## config.mk

```make
export PLATFORM = ihp-sg13g2
export DESIGN_NAME = pwm_gen_multiphase_dt
export DESIGN_NICKNAME = d
export VERILOG_FILES = /design/src/rtl/pwm_pkg.sv /design/src/rtl/pwm_deadtime_ch.sv /design/src/rtl/pwm_gen_multiphase_dt.sv
export SDC_FILE = /design/constraint.sdc
export NUM_CORES = 1
export LEC_CHECK = 0
export BUFFER_PORTS_ARGS = -buffer_cell sg13g2_buf_2
export CAP_MARGIN = 20
export CORE_UTILIZATION = 32
export CTS_CLUSTER_SIZE = 6
export DETAILED_ROUTE_END_ITERATION = 7
export PLACE_DENSITY = 0.59
export SYNTH_ARGS = -nofsm -noshare
export SYNTH_HDL_FRONTEND = slang
export SYNTH_HIERARCHICAL = 1
export SYNTH_SLANG_ARGS = --single-unit
```

## constraint.sdc

```tcl
create_clock -name clk -period 2.9 [get_ports clk]
set_input_delay 0.435 -clock clk [delete_from_list [all_inputs] [get_ports clk]]
set_output_delay 0.435 -clock clk [all_outputs]
set_load 0.01 [all_outputs]
```

## src/rtl/pwm_pkg.sv

```systemverilog
// Shared types for the multi-phase PWM generator: dead-time states, carrier
// modes, counter direction and duty-word slicing.
package pwm_pkg;

    typedef enum logic [1:0] {
        DT_OFF = 2'd0,
        DT_HI  = 2'd1,
        DT_LO  = 2'd2
    } dt_state_e;

    typedef enum logic {
        MODE_EDGE   = 1'b0,
        MODE_CENTER = 1'b1
    } pwm_mode_e;

    typedef enum logic {
        DIR_UP   = 1'b0,
        DIR_DOWN = 1'b1
    } pwm_dir_e;

    // LSB of phase ch inside a packed CH*w duty bus
    function automatic int unsigned duty_lsb(input int unsigned ch, input int unsigned w);
        return ch * w;
    endfunction

endpackage

```

## src/rtl/pwm_deadtime_ch.sv

```systemverilog
// Per-phase dead-time inserter: turns one raw compare bit into complementary
// high/low gate drives with a programmable both-off gap at every transition.
module pwm_deadtime_ch
    import pwm_pkg::*;
#(
    parameter int unsigned DT_W = 8
) (
    input  logic            clk,
    input  logic            reset_n,
    input  logic            enable,
    input  logic            raw,
    input  logic [DT_W-1:0] dead_time,
    output logic            pwm_hi,
    output logic            pwm_lo
);

    dt_state_e       state_q, state_d;
    logic [DT_W-1:0] cnt_q, cnt_d;
    logic            tgt_q, tgt_d;
    logic            armed_q, armed_d;

    always_ff @(posedge clk or negedge reset_n) begin
        if (!reset_n) begin
            state_q <= DT_OFF;
            cnt_q   <= '0;
            tgt_q   <= 1'b0;
            armed_q <= 1'b0;
        end else begin
            state_q <= state_d;
            cnt_q   <= cnt_d;
            tgt_q   <= tgt_d;
            armed_q <= armed_d;
        end
    end

    // An unarmed channel treats its first raw sample as a change, so the
    // first side after reset/enable also waits out the full dead time.
    always_comb begin
        state_d = state_q;
        cnt_d   = cnt_q;
        tgt_d   = tgt_q;
        armed_d = armed_q;
        if (!enable) begin
            state_d = DT_OFF;
            cnt_d   = '0;
            tgt_d   = 1'b0;
            armed_d = 1'b0;
        end else if (!armed_q || (raw != tgt_q)) begin
            armed_d = 1'b1;
            tgt_d   = raw;
            cnt_d   = dead_time;
            if (dead_time == '0) begin
                state_d = raw ? DT_HI : DT_LO;
            end else begin
                state_d = DT_OFF;
            end
        end else if (state_q == DT_OFF) begin
            if (cnt_q <= DT_W'(1)) begin
                cnt_d   = '0;
                state_d = tgt_q ? DT_HI : DT_LO;
            end else begin
                cnt_d = cnt_q - DT_W'(1);
            end
        end
    end

    always_comb begin
        pwm_hi = (state_q == DT_HI);
        pwm_lo = (state_q == DT_LO);
    end

endmodule

```

## src/rtl/pwm_gen_multiphase_dt.sv

```systemverilog
// Multi-phase PWM generator: shared edge/center carrier, double-buffered
// period/duty/dead-time/mode, and per-phase complementary outputs with dead time.
module pwm_gen_multiphase_dt
    import pwm_pkg::*;
#(
    parameter int unsigned CH   = 3,
    parameter int unsigned W    = 16,
    parameter int unsigned DT_W = 8
) (
    input  logic            clk,
    input  logic            reset_n,
    input  logic            enable,
    input  logic            center_mode,
    input  logic [W-1:0]    pwm_period,
    input  logic [CH*W-1:0] duty,
    input  logic [DT_W-1:0] dead_time,
    input  logic            load,
    output logic [CH-1:0]   pwm_hi,
    output logic [CH-1:0]   pwm_lo,
    output logic            period_start,
    output logic            load_ack
);

    logic [W-1:0]    cnt_q, cnt_d, cnt_adv;
    pwm_dir_e        dir_q, dir_d, dir_adv;
    logic [W-1:0]    per_s_q, per_s_d;
    logic [CH*W-1:0] duty_s_q, duty_s_d;
    logic [DT_W-1:0] dt_s_q, dt_s_d;
    pwm_mode_e       mode_s_q, mode_s_d;
    logic            pend_q, pend_d;
    logic            pstart_q, pstart_d;
    logic            ack_q, ack_d;
    logic [CH-1:0]   raw_q, raw_d;
    logic            bnd, upd;

    always_ff @(posedge clk or negedge reset_n) begin
        if (!reset_n) begin
            cnt_q    <= '0;
            dir_q    <= DIR_UP;
            per_s_q  <= '0;
            duty_s_q <= '0;
            dt_s_q   <= '0;
            mode_s_q <= MODE_EDGE;
            pend_q   <= 1'b0;
            pstart_q <= 1'b0;
            ack_q    <= 1'b0;
            raw_q    <= '0;
        end else begin
            cnt_q    <= cnt_d;
            dir_q    <= dir_d;
            per_s_q  <= per_s_d;
            duty_s_q <= duty_s_d;
            dt_s_q   <= dt_s_d;
            mode_s_q <= mode_s_d;
            pend_q   <= pend_d;
            pstart_q <= pstart_d;
            ack_q    <= ack_d;
            raw_q    <= raw_d;
        end
    end

    // Center mode holds each endpoint for two cycles: the turn-around
    // cycle keeps the count and only flips direction.
    always_comb begin
        cnt_adv = '0;
        dir_adv = DIR_UP;
        if (per_s_q != '0) begin
            if (mode_s_q == MODE_EDGE) begin
                cnt_adv = (cnt_q >= per_s_q - W'(1)) ? '0 : cnt_q + W'(1);
            end else if (dir_q == DIR_UP) begin
                if (cnt_q >= per_s_q - W'(1)) begin
                    cnt_adv = cnt_q;
                    dir_adv = DIR_DOWN;
                end else begin
                    cnt_adv = cnt_q + W'(1);
                end
            end else if (cnt_q != '0) begin
                cnt_adv = cnt_q - W'(1);
                dir_adv = DIR_DOWN;
            end
        end
    end

    always_comb begin
        cnt_d    = cnt_q;
        dir_d    = dir_q;
        per_s_d  = per_s_q;
        duty_s_d = duty_s_q;
        dt_s_d   = dt_s_q;
        mode_s_d = mode_s_q;
        pend_d   = pend_q;
        pstart_d = 1'b0;
        ack_d    = 1'b0;
        bnd      = (cnt_adv == '0) && (dir_adv == DIR_UP);
        upd      = 1'b0;
        if (!enable) begin
            cnt_d    = '0;
            dir_d    = DIR_UP;
            per_s_d  = pwm_period;
            duty_s_d = duty;
            dt_s_d   = dead_time;
            mode_s_d = pwm_mode_e'(center_mode);
            pend_d   = 1'b0;
        end else begin
            cnt_d  = cnt_adv;
            dir_d  = dir_adv;
            upd    = bnd && (pend_q || load);
            pend_d = (pend_q || load) && !upd;
            if (upd) begin
                per_s_d  = pwm_period;
                duty_s_d = duty;
                dt_s_d   = dead_time;
                mode_s_d = pwm_mode_e'(center_mode);
            end
            pstart_d = bnd && (per_s_d != '0);
            ack_d    = upd;
        end
    end

    // Compare keeps running while disabled so raw is already valid on re-enable.
    always_comb begin
        raw_d = '0;
        for (int unsigned i = 0; i < CH; i++) begin
            raw_d[i] = (per_s_q != '0) && (cnt_q < duty_s_q[duty_lsb(i, W) +: W]);
        end
    end

    for (genvar g = 0; g < CH; g++) begin : g_ch
        pwm_deadtime_ch #(
            .DT_W(DT_W)
        ) u_dt (
            .clk       (clk),
            .reset_n   (reset_n),
            .enable    (enable),
            .raw       (raw_q[g]),
            .dead_time (dt_s_q),
            .pwm_hi    (pwm_hi[g]),
            .pwm_lo    (pwm_lo[g])
        );
    end

    assign period_start = pstart_q;
    assign load_ack     = ack_q;

endmodule
```

== Word-level counts from Yosys, hierarchy flattened ==
Cells that the tools add are included.

* Input port bits: 77
* Flip-flop bits (word level): 132

* Reduce and logical (&&, ||, !) cells: 26
* $add $sub $neg: 6
* $lt $le $gt $ge: 7
* Bitwise gates (word level): 1
* Equal/unequal tests: 19
* Muxes and demuxes: 70

{| class="wikitable"
|+ Operator list
! kind !! number
|-
| 2-to-1 mux 16 bit || 10
|-
| 2-to-1 mux 8 bit || 14
|-
| 2-to-1 mux 48 bit || 2
|-
| less-than comparator 16 bit || 3
|-
| nonzero test 16 bit || 3
|-
| 2-to-1 mux 2 bit || 21
|-
| subtractor 16 x 1 -> 16 bit, second input constant || 2
|-
| less-or-equal comparator 8 x 1 -> 1 bit, second input constant || 3
|-
| subtractor 8 x 1 -> 8 bit, second input constant || 3
|-
| 2-to-1 mux 1 bit || 23
|-
| != test 3 x 1 -> 1 bit, second input constant || 6
|-
| adder 16 x 1 -> 16 bit, second input constant || 1
|-
| >= comparator 16 bit || 1
|-
| logical NOT 16 bit || 1
|-
| logical NOT 8 bit || 1
|-
| != test 2 x 1 -> 1 bit, second input constant || 4
|-
| logical AND 1 bit || 7
|-
| == test 2 x 1 -> 1 bit, second input constant || 3
|-
| == test 2 bit, second input constant || 3
|-
| logical NOT 2 bit || 3
|-
| AND reduction 2 bit || 3
|-
| logical NOT 1 bit || 4
|-
| logical OR 1 bit || 4
|-
| != test 1 bit || 3
|-
| inverter 1 bit || 1
|}

== Longest topological paths before layout ==
Gate-level depths: netlist (run 1).

* Word-level depth: 14
* Gate-level depth with buffers: 17

== Cells and area by module ==
Netlist (run 1), hierarchy kept.

{| class="wikitable"
|+ Modules (own cells, without submodules)
! module !! cells an instance !! area an instance (um^2) !! sequential area each (um^2) !! times used
|-
| pwm_gen_multiphase_dt || 659 || 10,715.2 || 4,702.9 || 1
|-
| pwm_deadtime_ch || 87 || 1,335.3 || 587.9 || 3
|}

== Least setup slack after synthesis (run 1) ==
OpenSTA, ideal clock, no wires.

* Kind: register to register
* Start: register per_s_q[2]
* End: register mode_s_q
* Slack: 627 ps
* Cell stages (with the launch flop): 16
* Setup time: 122 ps
* Arrival time: 2,151 ps
* Buffers on the path: 4
* Cell sequence: dfrbpq_1 buf_2 nor4_2 buf_4 nand2_1 mux2_1 a221oi_1 a221oi_1 or3_1 a221oi_1 nor4_2 or3_1 o21ai_1 buf_8 buf_8 mux2_1

* Cells in the longest elaborated chain, start to end: 10
* Elaborated cells between the ends (all ways): 17
* Those cells by class: add/sub (1); order compare (1); eq/ne (1); mux (9); bitwise (1); reduce/logical (4)

{| class="wikitable"
|+ RTL lines
! item !! RTL line !! RTL
|-
| start, declared || pwm_gen_multiphase_dt.sv:26 || <nowiki>logic [W-1:0] per_s_q, per_s_d;</nowiki>
|-
| start signal, assigned || pwm_gen_multiphase_dt.sv:51 || <nowiki>per_s_q <= per_s_d;</nowiki>
|-
| subtractor 16 x 1 -> 16 bit || pwm_gen_multiphase_dt.sv:69, pwm_gen_multiphase_dt.sv:71 ||
|-
| >= comparator 16 bit || pwm_gen_multiphase_dt.sv:69, pwm_gen_multiphase_dt.sv:71 ||
|-
| 2-to-1 mux 16 bit or 2-to-1 mux 1 bit (tied branches) || pwm_gen_multiphase_dt.sv:71 || <nowiki>if (cnt_q >= per_s_q - W'(1)) begin</nowiki>
|-
| 2-to-1 mux 16 bit or 2-to-1 mux 1 bit (tied branches) || pwm_gen_multiphase_dt.sv:70 || <nowiki>end else if (dir_q == DIR_UP) begin</nowiki>
|-
| 2-to-1 mux 16 bit or 2-to-1 mux 1 bit (tied branches) || pwm_gen_multiphase_dt.sv:68 || <nowiki>if (mode_s_q == MODE_EDGE) begin</nowiki>
|-
| 2-to-1 mux 16 bit or 2-to-1 mux 1 bit (tied branches) || pwm_gen_multiphase_dt.sv:67 || <nowiki>if (per_s_q != '0) begin</nowiki>
|-
| logical NOT 16 bit or inverter 1 bit (tied branches) || pwm_gen_multiphase_dt.sv:94 || <nowiki>bnd = (cnt_adv == '0) && (dir_adv == DIR_UP);</nowiki>
|-
| logical AND 1 bit (*) || pwm_gen_multiphase_dt.sv:94 ||
|-
| logical AND 1 bit (*) || pwm_gen_multiphase_dt.sv:107 || <nowiki>upd = bnd && (pend_q || load);</nowiki>
|-
| != test 2 x 1 -> 1 bit (no line) (*) || - ||
|-
| end signal, assigned || pwm_gen_multiphase_dt.sv:54 || <nowiki>mode_s_q <= mode_s_d;</nowiki>
|-
| end, declared || pwm_gen_multiphase_dt.sv:29 || <nowiki>pwm_mode_e mode_s_q, mode_s_d;</nowiki>
|}

Every way passes the cells marked *; elsewhere a longest branch is shown, timed or not.
A chain may end at the register's enable or synchronous reset.

== Worst setup path after layout (run 1) ==
* Start: register per_s_q[0]
* End: register per_s_q[5]

* Cells in the longest elaborated chain, start to end: 12
* Elaborated cells between the ends (all ways): 19
* Those cells by class: add/sub (1); order compare (1); mux (12); bitwise (1); reduce/logical (4)

{| class="wikitable"
|+ RTL lines
! item !! RTL line !! RTL
|-
| subtractor 16 x 1 -> 16 bit || pwm_gen_multiphase_dt.sv:69, pwm_gen_multiphase_dt.sv:71 ||
|-
| >= comparator 16 bit || pwm_gen_multiphase_dt.sv:69, pwm_gen_multiphase_dt.sv:71 ||
|-
| 2-to-1 mux 16 bit or 2-to-1 mux 1 bit (tied branches) || pwm_gen_multiphase_dt.sv:71 ||
|-
| 2-to-1 mux 16 bit or 2-to-1 mux 1 bit (tied branches) || pwm_gen_multiphase_dt.sv:70 ||
|-
| 2-to-1 mux 16 bit or 2-to-1 mux 1 bit (tied branches) || pwm_gen_multiphase_dt.sv:68 ||
|-
| 2-to-1 mux 16 bit or 2-to-1 mux 1 bit (tied branches) || pwm_gen_multiphase_dt.sv:67 ||
|-
| logical NOT 16 bit or inverter 1 bit (tied branches) || pwm_gen_multiphase_dt.sv:94 ||
|-
| logical AND 1 bit (*) || pwm_gen_multiphase_dt.sv:94 ||
|-
| logical AND 1 bit (*) || pwm_gen_multiphase_dt.sv:107 ||
|-
| 2-to-1 mux 16 bit (*) || pwm_gen_multiphase_dt.sv:109 || <nowiki>if (upd) begin</nowiki>
|-
| 2-to-1 mux 16 bit (*) (2 in series) || pwm_gen_multiphase_dt.sv:96 || <nowiki>if (!enable) begin</nowiki>
|}

Every way passes the cells marked *; elsewhere a longest branch is shown, timed or not. The select of a mux whose other input is x is not followed.

==> flow_summary_export.csv, run 1 <==
group,metric,value,unit
run_status,status,"complete, but fails checks",
run_status,violations,"max-fanout violations",
cells_and_area,fin_util,0.375,
drt,route.metal4.wl,920,um
drt,routedWlPerCell,28.2,um
cells_and_area,stdcell_count,1080,
drt,drtPass1Iterations,5,
drt,viasPerCell,6.59,
critical_path,ff2ff_path_depth,13,
critical_path,r2r-end,"per_s_q[5]",
yosys,ys_top_cells_by_count,"dfrbpq_1 (132), mux2_1 (80), o21ai_1 (77), a21oi_1 (73), inv_1 (64)",
drt,drc,0,
placed_design,portBuffers,84,
timing,setup_viol,0,
clock_network,cts_root_buf,"buf_8",
pwr,pwr_density_cell,326,mW/mm^2
yosys,synthCells,920,
die,start_util,0.325,
yosys,syn_nets,997,
drt,wl,30400,um
clock_network,cts_tree,"done",
yosys,synth_area_leader_cell,"dfrbpq_1",
critical_path,arrival,2.91,ns
global_routing,grtUsageTotal,0.0650,
yosys,synthFlopType,"dfrbpq_1",
critical_path,end_kind,"register",
yosys,yosysMostFrequentCell,"dfrbpq_1",
hold_path,min-delay-start,"dead_time[6]",
timing,fanout_violations,1,
hold_path,whs_endpoint,"dt_s_q[6]",
cells_and_area,drive_gt1_frac,0.160,
placed_design,place_congestion,0.514,
critical_path,worstPathMaxFanout,8,
clock_network,cts_sinks,132,
critical_path,cp-start-kind,"register",
yosys,synth_seq_cells,132,
yosys,syn_area_per_cell,16.0,um^2
critical_path,cp.required,3.14,ns
timing,maxSlewHeadroom,0.844,
timing,setup_tns,0,ns
global_routing,antenna_found_initial,0,
timing,rsz0062_at_grt,"false",
global_routing,grt_max_degree,17,
timing,hold_viol_final,0,
clock_network,clockBufferDepth,3,
drt,metal2Wirelength,14600,um
critical_path,timing.rr.start,"per_s_q[0]",
cells_and_area,fin_nets,1155,
clock_network,cts-buffers-inserted,49,
die,die_h,249,um
timing,post-route-period-util,0.919,
placed_design,placed_cells,1023,
die,ioPinCount,85,
job,cap_violations,0,
clock_network,clk_pin_slew,0.02,ns
die,taps,0,
hold_path,hold_class,"input port to register",
pwr,p_leak,1870,nW
cells_and_area,area_growth,15.6,%
global_routing,grt_pass1_wl,47600,um
clock_network,htreeDepth,5,
critical_path,ff2ff_setup_slack,0.24,ns
die,coreArea,0.0453,mm^2
drt,num_vias,7118,
yosys,synth_cell_type_count,37,
die,chipWidth,249,um
clock_network,clock_latency,0.37,ns
global_routing,grt_pass1_vias,7313,
global_routing,grt.overflow.total,0,
timing,slew_violations,0,
timing,timing.fmax,0.375,GHz
hold_path,min_path_cells,2,
drt,dr_wl_metal3,14900,um
pwr,peakVddDrop,4650,uV
drt,ant_nets,0,
yosys,netlist_area,0.0147,mm^2
yosys,synth_seq_area_share,0.439,
timing,tightest_slew,0.392,ns
placed_design,dpl.hpwl,23400,um
critical_path,critPathKind,"register to register",
timing,fin_skew,0.00756,ns
yosys,yosysWarnings,6,
die,num_rows,56,
timing,layout_min_cycle_time,2.66,ns
die,design.die.area,0.0622,mm^2
drt,drtIter0Drc,443,
yosys,synth_top_area_frac,0.439,
yosys,ys_top_cells_by_area,"dfrbpq_1 (44%), mux2_1 (9.9%), o21ai_1 (4.7%)",
cells_and_area,diodes,0,
[per-stage QoR]
stage          hold WS [ns]  total power, mW  cell area (um^2)  setup WS (ns)
3_3_place_gp          0.297             3.24             15400          0.231
4_1_cts               0.217             5.57             17000          0.122
6_report              0.255             5.55             17000          0.236
3_5_place_dp          0.304             3.24             15400          0.128
2_1_floorplan         0.273             3.08             14700          0.627
5_1_grt               0.195             5.74             17000        0.00611
[worst max-delay path, cell delays in order (launching register included)]
cell and delay [ns]:
dfrbpq_1 0.23, nor4_2 0.26, nand2_1 0.19, mux2_1 0.19, a221oi_1 0.19, a221oi_1 0.11, or3_1 0.17, a221oi_1 0.17
nor4_2 0.09, or3_1 0.18, o21ai_1 0.18, buf_4 0.19, buf_1 0.19, mux2_1 0.20
[sequential cells by signal, summed over array words and instances (netlist names)]
signal / cells
duty_s_q: 48
dt_s_q: 8
mode_s_q: 1
g_ch.u_dt/tgt_q: 3
g_ch.u_dt/state_q: 6
period_start: 1
cnt_q: 16
g_ch.u_dt/cnt_q: 24
pend_q: 1
dir_q: 1
load_ack: 1
per_s_q: 16
raw_q: 3
g_ch.u_dt/armed_q: 3
[placed cells by master (no fill, tap or decap), types with 22 or more instances in the layout]
cell | netlist | routed
nand2_1 | 43 | 43
nand3_1 | 36 | 36
buf_1 | 38 | 71
o21ai_1 | 77 | 77
nand2b_1 | 31 | 31
nor2_1 | 63 | 63
buf_2 | 6 | 93
a221oi_1 | 33 | 33
buf_8 | 8 | 33
dfrbpq_1 | 132 | 132
inv_1 | 64 | 68
a22oi_1 | 22 | 22
nor2b_1 | 31 | 31
nor3_1 | 45 | 45
a21oi_1 | 73 | 73
mux2_1 | 80 | 80
[worst max path at each step]
stage,startpoint,end,slack [ns]
floorplan,per_s_q[2],mode_s_q,0.63
global placement,per_s_q[0],duty_s_q[14],0.23
detailed placement,per_s_q[0],dt_s_q[0],0.13
CTS,per_s_q[0],duty_s_q[37],0.12
global route,per_s_q[0],per_s_q[4],0.006
finish,per_s_q[0],per_s_q[5],0.24
[cell families after synthesis]
| group | after synthesis | share of synthesized area |
|---|---|---|
| AND/OR/NAND/NOR | 348 | 0.224 |
| AO/OA/AOI/OAI | 222 | 0.156 |
| flip-flops | 132 | 0.439 |
| buffers and inverters | 122 | 0.0648 |
| multiplexers | 81 | 0.101 |
| XOR/XNOR | 15 | 0.0148 |
[final cells by class]
cell class,count,area [um^2]
inverter,64,348
fill,2859,28300
clock buffer,49,1500
timing repair buffer,165,1370
clock inverter,4,21.8
sequential,132,6470
multi-input combinational,666,7300
[metal layers]
metal   track usage  vias up  share of wire
Metal5            0        -       0.000099
Metal4     0.000838        2          0.030
Metal3        0.116      179           0.49
Metal2        0.146     3229           0.48
Metal1            -     3708              -
[report_power, final]
group	internal (mW)	switching (mW)	total, mW
clock network	1.64	0.677	2.31
logic	0.247	0.268	0.515
registers	2.61	0.109	2.72
total	4.49	1.05	5.55
[timing repair]
| item | CTS | global route |
|---|---|---|
| hold buffers | 0 | 0 |
| setup buffers | 0 | 4 |
| setup endpoints to repair | 0 | 63 |
| resized for setup | 0 | 6 |
Power figures use the tool's default switching activity.
==> run 2: changes to the inputs <==
--- a/config.mk
+++ b/config.mk
@@ -7,10 +7,13 @@
 export LEC_CHECK = 0
 export BUFFER_PORTS_ARGS = -buffer_cell sg13g2_buf_2
 export CAP_MARGIN = 20
+export CELL_PAD_IN_SITES_DETAIL_PLACEMENT = 1
+export CELL_PAD_IN_SITES_GLOBAL_PLACEMENT = 1
+export CORE_ASPECT_RATIO = 0.9
 export CORE_UTILIZATION = 32
 export CTS_CLUSTER_SIZE = 6
 export DETAILED_ROUTE_END_ITERATION = 7
-export PLACE_DENSITY = 0.59
+export PLACE_DENSITY = 0.68
 export SYNTH_ARGS = -nofsm -noshare
 export SYNTH_HDL_FRONTEND = slang
 export SYNTH_HIERARCHICAL = 1
==> flow_summary_export.csv, run 2 (synthesized netlist as in run 1, its figures left out) <==
group,metric,value,unit
run_status,status,"complete, but fails checks",
run_status,violations,"max-fanout violations",
critical_path,cp_top_family,"simple AND/OR/NAND/NOR gates",
drt,viasPerCell,6.60,
critical_path,slowest_delay,0.27,ns
timing,setup_tns,0,ns
drt,routedWlPerCell,30.5,um
critical_path,critPathBufInv,3,
clock_network,cts_sinks,132,
critical_path,cp.required,3.15,ns
timing,tightest_slew,0.475,ns
timing,setup_viol,0,
clock_network,cts_root_buf,"buf_8",
cells_and_area,top_register,"duty_s_q",
placed_design,portBuffers,84,
clock_network,clk_pin_slew,0.03,ns
timing,fanout_violations,1,
drt,drc,0,
die,num_rows,53,
cells_and_area,diodes,0,
drt,wl,32900,um
critical_path,worstPathCellList,"nor4_2 > nand3_1 > mux2_1 > a221oi_1 > a221oi_1 > or3_1 > a221oi_1 > nor4_2 > or3_1 > o21ai_1 > buf_8 > buf_8 > buf_1 > mux2_1",
clock_network,clock_latency,0.37,ns
critical_path,timing.rr.start,"per_s_q[6]",
timing,setup_slack,0.216,ns
timing,hold_viol_final,0,
timing,layout_min_cycle_time,2.68,ns
critical_path,critPathKind,"register to register",
critical_path,critPathSlowestCell,"nand3_1",
clock_network,cts_resized,0,
hold_path,min-delay-start,"duty[10]",
placed_design,place_congestion,0.516,
clock_network,htreeDepth,5,
die,chipWidth,261,um
die,taps,0,
pwr,peakVddDrop,3920,uV
die,die_h,238,um
global_routing,grt_pass1_wl,52000,um
die,design.die.area,0.0623,mm^2
clock_network,clockBufferDepth,3,
timing,timing.fmax,0.373,GHz
die,coreArea,0.0452,mm^2
critical_path,startpoint,"per_s_q[6]",
drt,drtPass1Iterations,6,
critical_path,cp-start-kind,"register",
die,start_util,0.326,
global_routing,grtUsageTotal,0.0704,
drt,num_vias,7118,
timing,post-route-period-util,0.925,
timing,rsz0062_at_grt,"false",
cells_and_area,mostFrequentLayoutCells,"dfrbpq_1 (132), buf_2 (91), mux2_1 (80)",
global_routing,grt_pass1_vias,7726,
critical_path,arrival,2.93,ns
clock_network,cts-buffers-inserted,49,
placed_design,pre_cts_ws,0.187,ns
timing,slew_violations,0,
cells_and_area,area_growth,15.8,%
drt,drtIter0Drc,427,
cells_and_area,largest_reg_flops,48,
global_routing,grt.overflow.total,0,
timing,fin_skew,0.00646,ns
cells_and_area,register_area,0.00647,mm^2
hold_path,hold_class,"input port to register",
clock_network,cts_tree,"done",
cells_and_area,drive_gt1_frac,0.161,
clock_network,cts_hold_buffers,0,
cells_and_area,fillers,3182,
die,ioPinCount,85,
pwr,p_leak,1760,nW
timing,maxSlewHeadroom,0.811,
job,cap_violations,0,
critical_path,end_kind,"register",
cells_and_area,top_regs,"duty_s_q: 48 flops, g_ch.u_dt/cnt_q: 24 flops",
cells_and_area,multi_input_area,0.00730,mm^2
pwr,pwr_density_cell,326,mW/mm^2
critical_path,worstPathMaxFanout,8,
cells_and_area,fin_nets,1153,
global_routing,antenna_found_initial,0,
pwr,total_power,5.57,mW
placed_design,dpl.hpwl,25500,um
cells_and_area,final_common_cell,"dfrbpq_1",
critical_path,path_common_cell,"a221oi_1",
drt,ant_nets,0,
global_routing,grt_max_degree,17,
-- run 2: final timing paths --
| kind | to | slack, ns | cells past startpoint |
|---|---|---|---|
| worst min register to register | g_ch[1].u_dt/tgt_q | 0.30 | 2 |
| min in group asynchronous | duty_s_q[29] | 0.34 | 1 |
| max in group asynchronous | cnt_q[2] | 1.74 | 4 |
| worst min-delay path | duty_s_q[10] | 0.25 | 2 |
| worst max-delay path | duty_s_q[28] | 0.22 | 14 |
| worst max register to register | duty_s_q[28] | 0.22 | 14 |
-- run 2: area by class of cell --
| cell class | count | share of cell area |
|---|---|---|
| clock buffers | 49 | 0.0882 |
| flip-flops and latches | 132 | 0.379 |
| multi-input cells | 666 | 0.428 |
| inverters | 64 | 0.0204 |
| clock inverters | 4 | 0.00128 |
| repair buffers | 163 | 0.0829 |
-- run 2: metal layers --
metal   routed length, um  part of all wire  global-route usage
Metal4                394             0.012            0.000276
Metal2              16300              0.49               0.158
Metal3              16200              0.49               0.126
Metal5                 36            0.0011                   0
-- run 2: timing repair --
item / in CTS / in global routing
endpoints found under the hold margin: 0 / 0
endpoints found under the setup margin: 0 / 47
setup buffers: 0 / 2
-- run 2: where the power goes --
part / internal, mW / total [mW] / switching (mW)
Sequential: 2.61 / 2.72 / 0.113
Combinational: 0.251 / 0.527 / 0.276
Clock: 1.64 / 2.32 / 0.679
Total: 4.50 / 5.57 / 1.07
-- run 2: stage by stage --
step	hold slack, ns	instances	utilization	cell area, um^2
2_1_floorplan	0.273	920	-	14700
6_report	0.253	1078	0.377	17100
4_1_cts	0.223	1076	0.377	17000
3_5_place_dp	0.295	1023	0.343	15500
5_1_grt	0.213	1078	0.377	17100
3_3_place_gp	0.292	1023	0.343	15500
==> run 3: changes to the inputs <==
--- a/config.mk
+++ b/config.mk
@@ -13,7 +13,8 @@
 export CORE_UTILIZATION = 32
 export CTS_CLUSTER_SIZE = 6
 export DETAILED_ROUTE_END_ITERATION = 7
-export PLACE_DENSITY = 0.68
+export PLACE_DENSITY = 0.69
+export SKIP_CTS_REPAIR_TIMING = 1
 export SYNTH_ARGS = -nofsm -noshare
 export SYNTH_HDL_FRONTEND = slang
 export SYNTH_HIERARCHICAL = 1
==> flow_summary_export.csv, run 3 (synthesized netlist as in run 1, its figures left out) <==
group,metric,value,unit
critical_path,worstPathMaxFanout,8,
cells_and_area,top_register,"duty_s_q",
drt,routedWlPerCell,30.2,um
drt,dr_wl_metal3,16000,um
timing,layout_min_cycle_time,2.66,ns
timing,fin_skew,0.0123,ns
timing,timing.fmax,0.375,GHz
drt,wl,32600,um
global_routing,antenna_found_initial,0,
run_status,status,"complete, but fails checks",
clock_network,cts-buffers-inserted,49,
cells_and_area,top_regs,"duty_s_q: 48 flops, g_ch.u_dt/cnt_q: 24 flops",
clock_network,cts_sinks,132,
drt,drtIter0Drc,307,
critical_path,arrival,2.91,ns
cells_and_area,area_growth,15.5,%
global_routing,grt_pass1_wl,50900,um
cells_and_area,fin_nets,1154,
die,num_rows,53,
clock_network,clock_latency,0.37,ns
global_routing,grt.overflow.total,0,
cells_and_area,drive_gt1_frac,0.159,
pwr,pwr_density_cell,327,mW/mm^2
critical_path,worstPathCellList,"nor4_2 > nand3_1 > mux2_1 > a221oi_1 > a221oi_1 > or3_1 > a221oi_1 > nor4_2 > or3_1 > o21ai_1 > buf_2 > buf_1 > mux2_1",
placed_design,place_congestion,0.510,
drt,num_vias,7139,
die,taps,0,
timing,rsz0062_at_grt,"false",
global_routing,grt_max_degree,17,
die,die_h,238,um
timing,tightest_slew,0.409,ns
critical_path,cp.required,3.15,ns
pwr,p_leak,1770,nW
drt,viasPerCell,6.62,
clock_network,clockBufferDepth,3,
job,cap_violations,0,
global_routing,grtUsageTotal,0.0686,
die,start_util,0.326,
critical_path,critPathSlowestCell,"nand3_1",
drt,drtPass1Iterations,4,
placed_design,portBuffers,84,
timing,hold_viol_final,0,
die,coreArea,0.0452,mm^2
drt,metal2Wirelength,16000,um
critical_path,path_common_cell,"a221oi_1",
drt,drc,0,
clock_network,clk_pin_slew,0.02,ns
drt,ant_nets,0,
critical_path,critPathKind,"register to register",
global_routing,grt_pass1_vias,7764,
cells_and_area,final_common_cell,"dfrbpq_1",
clock_network,htreeDepth,5,
cells_and_area,largest_reg_flops,48,
critical_path,cp-start-kind,"register",
cells_and_area,diodes,0,
timing,maxSlewHeadroom,0.837,
cells_and_area,mostFrequentLayoutCells,"dfrbpq_1 (132), buf_2 (93), mux2_1 (80)",
clock_network,cts_root_buf,"buf_8",
timing,setup_tns,0,ns
clock_network,cts_tree,"done",
timing,fanout_violations,1,
die,chipWidth,261,um
run_status,violations,"max-fanout violations",
critical_path,slowest_delay,0.25,ns
critical_path,end_kind,"register",
pwr,total_power,5.56,mW
die,ioPinCount,85,
timing,slew_violations,0,
drt,route.metal4.wl,575,um
timing,setup_viol,0,
pwr,peakVddDrop,8090,uV
hold_path,hold_class,"input port to register",
placed_design,dpl.hpwl,25200,um
die,design.die.area,0.0623,mm^2
cells_and_area,fillers,3148,
timing,post-route-period-util,0.918,
==> run 3: cell count changes in the layout (fill, tap and decap cells not counted) <==
| cell | change |
|---|---|
| buf_8 | -4 |
| buf_1 | +3 |
| buf_2 | +2 |
==> run 3: worst max-delay path, delay by kind of cell, from the launching register on <==
| kind | cells | cell delay (ns) |
|---|---|---|
| buf+inv | 2 | 0.43 |
| simple gates | 5 | 0.92 |
| mux | 2 | 0.39 |
| compound gates | 4 | 0.58 |
| flops | 1 | 0.21 |
==> run 3: metal layers <==
metal	vias up	global-route usage	share of wire
Metal5	-	0	0
Metal4	0	0.000415	0.018
Metal3	107	0.122	0.49
Metal2	3328	0.155	0.49
Metal1	3704	-	-
==> run 3: cell type report <==
type                            count  area, um^2  area share
Clock buffer                       49        1500      0.0885
Multi-Input combinational cell    666        7300       0.429
Timing Repair Buffer              164        1360      0.0799
Clock inverter                      4        21.8     0.00128
Inverter                           64         348      0.0205
Sequential cell                   132        6470       0.380
==> run 3: worst paths after layout <==
| check | from | endpoint | slack (ns) | cells after the start |
|---|---|---|---|---|
| worst max-delay path | per_s_q[6] | dt_s_q[0] | 0.24 | 13 |
| worst max register to register | per_s_q[6] | dt_s_q[0] | 0.24 | 13 |
| max in group asynchronous | reset_n | per_s_q[11] | 1.84 | 4 |
| worst min-delay path | duty[12] | duty_s_q[12] | 0.25 | 2 |
| min in group asynchronous | reset_n | g_ch[1].u_dt/state_q[1] | 0.49 | 2 |
| worst min register to register | raw_q[1] | g_ch[1].u_dt/tgt_q | 0.31 | 2 |
==> run 3: through the flow <==
stage	cells	utilization	area [um^2]	hold WS, ns	setup slack, ns
6_report	1079	0.376	17000	0.253	0.237
5_1_grt	1079	0.376	17000	0.213	0.0411
4_1_cts	1077	0.376	17000	0.227	0.164
3_5_place_dp	1024	0.342	15500	0.305	0.175
3_3_place_gp	1024	0.342	15500	0.294	0.344
2_1_floorplan	920	-	14700	0.273	0.627
==> run 3: where the power goes <==
group,switching [mW],internal [mW]
clock network,0.679,1.64
registers,0.110,2.61
logic,0.275,0.247
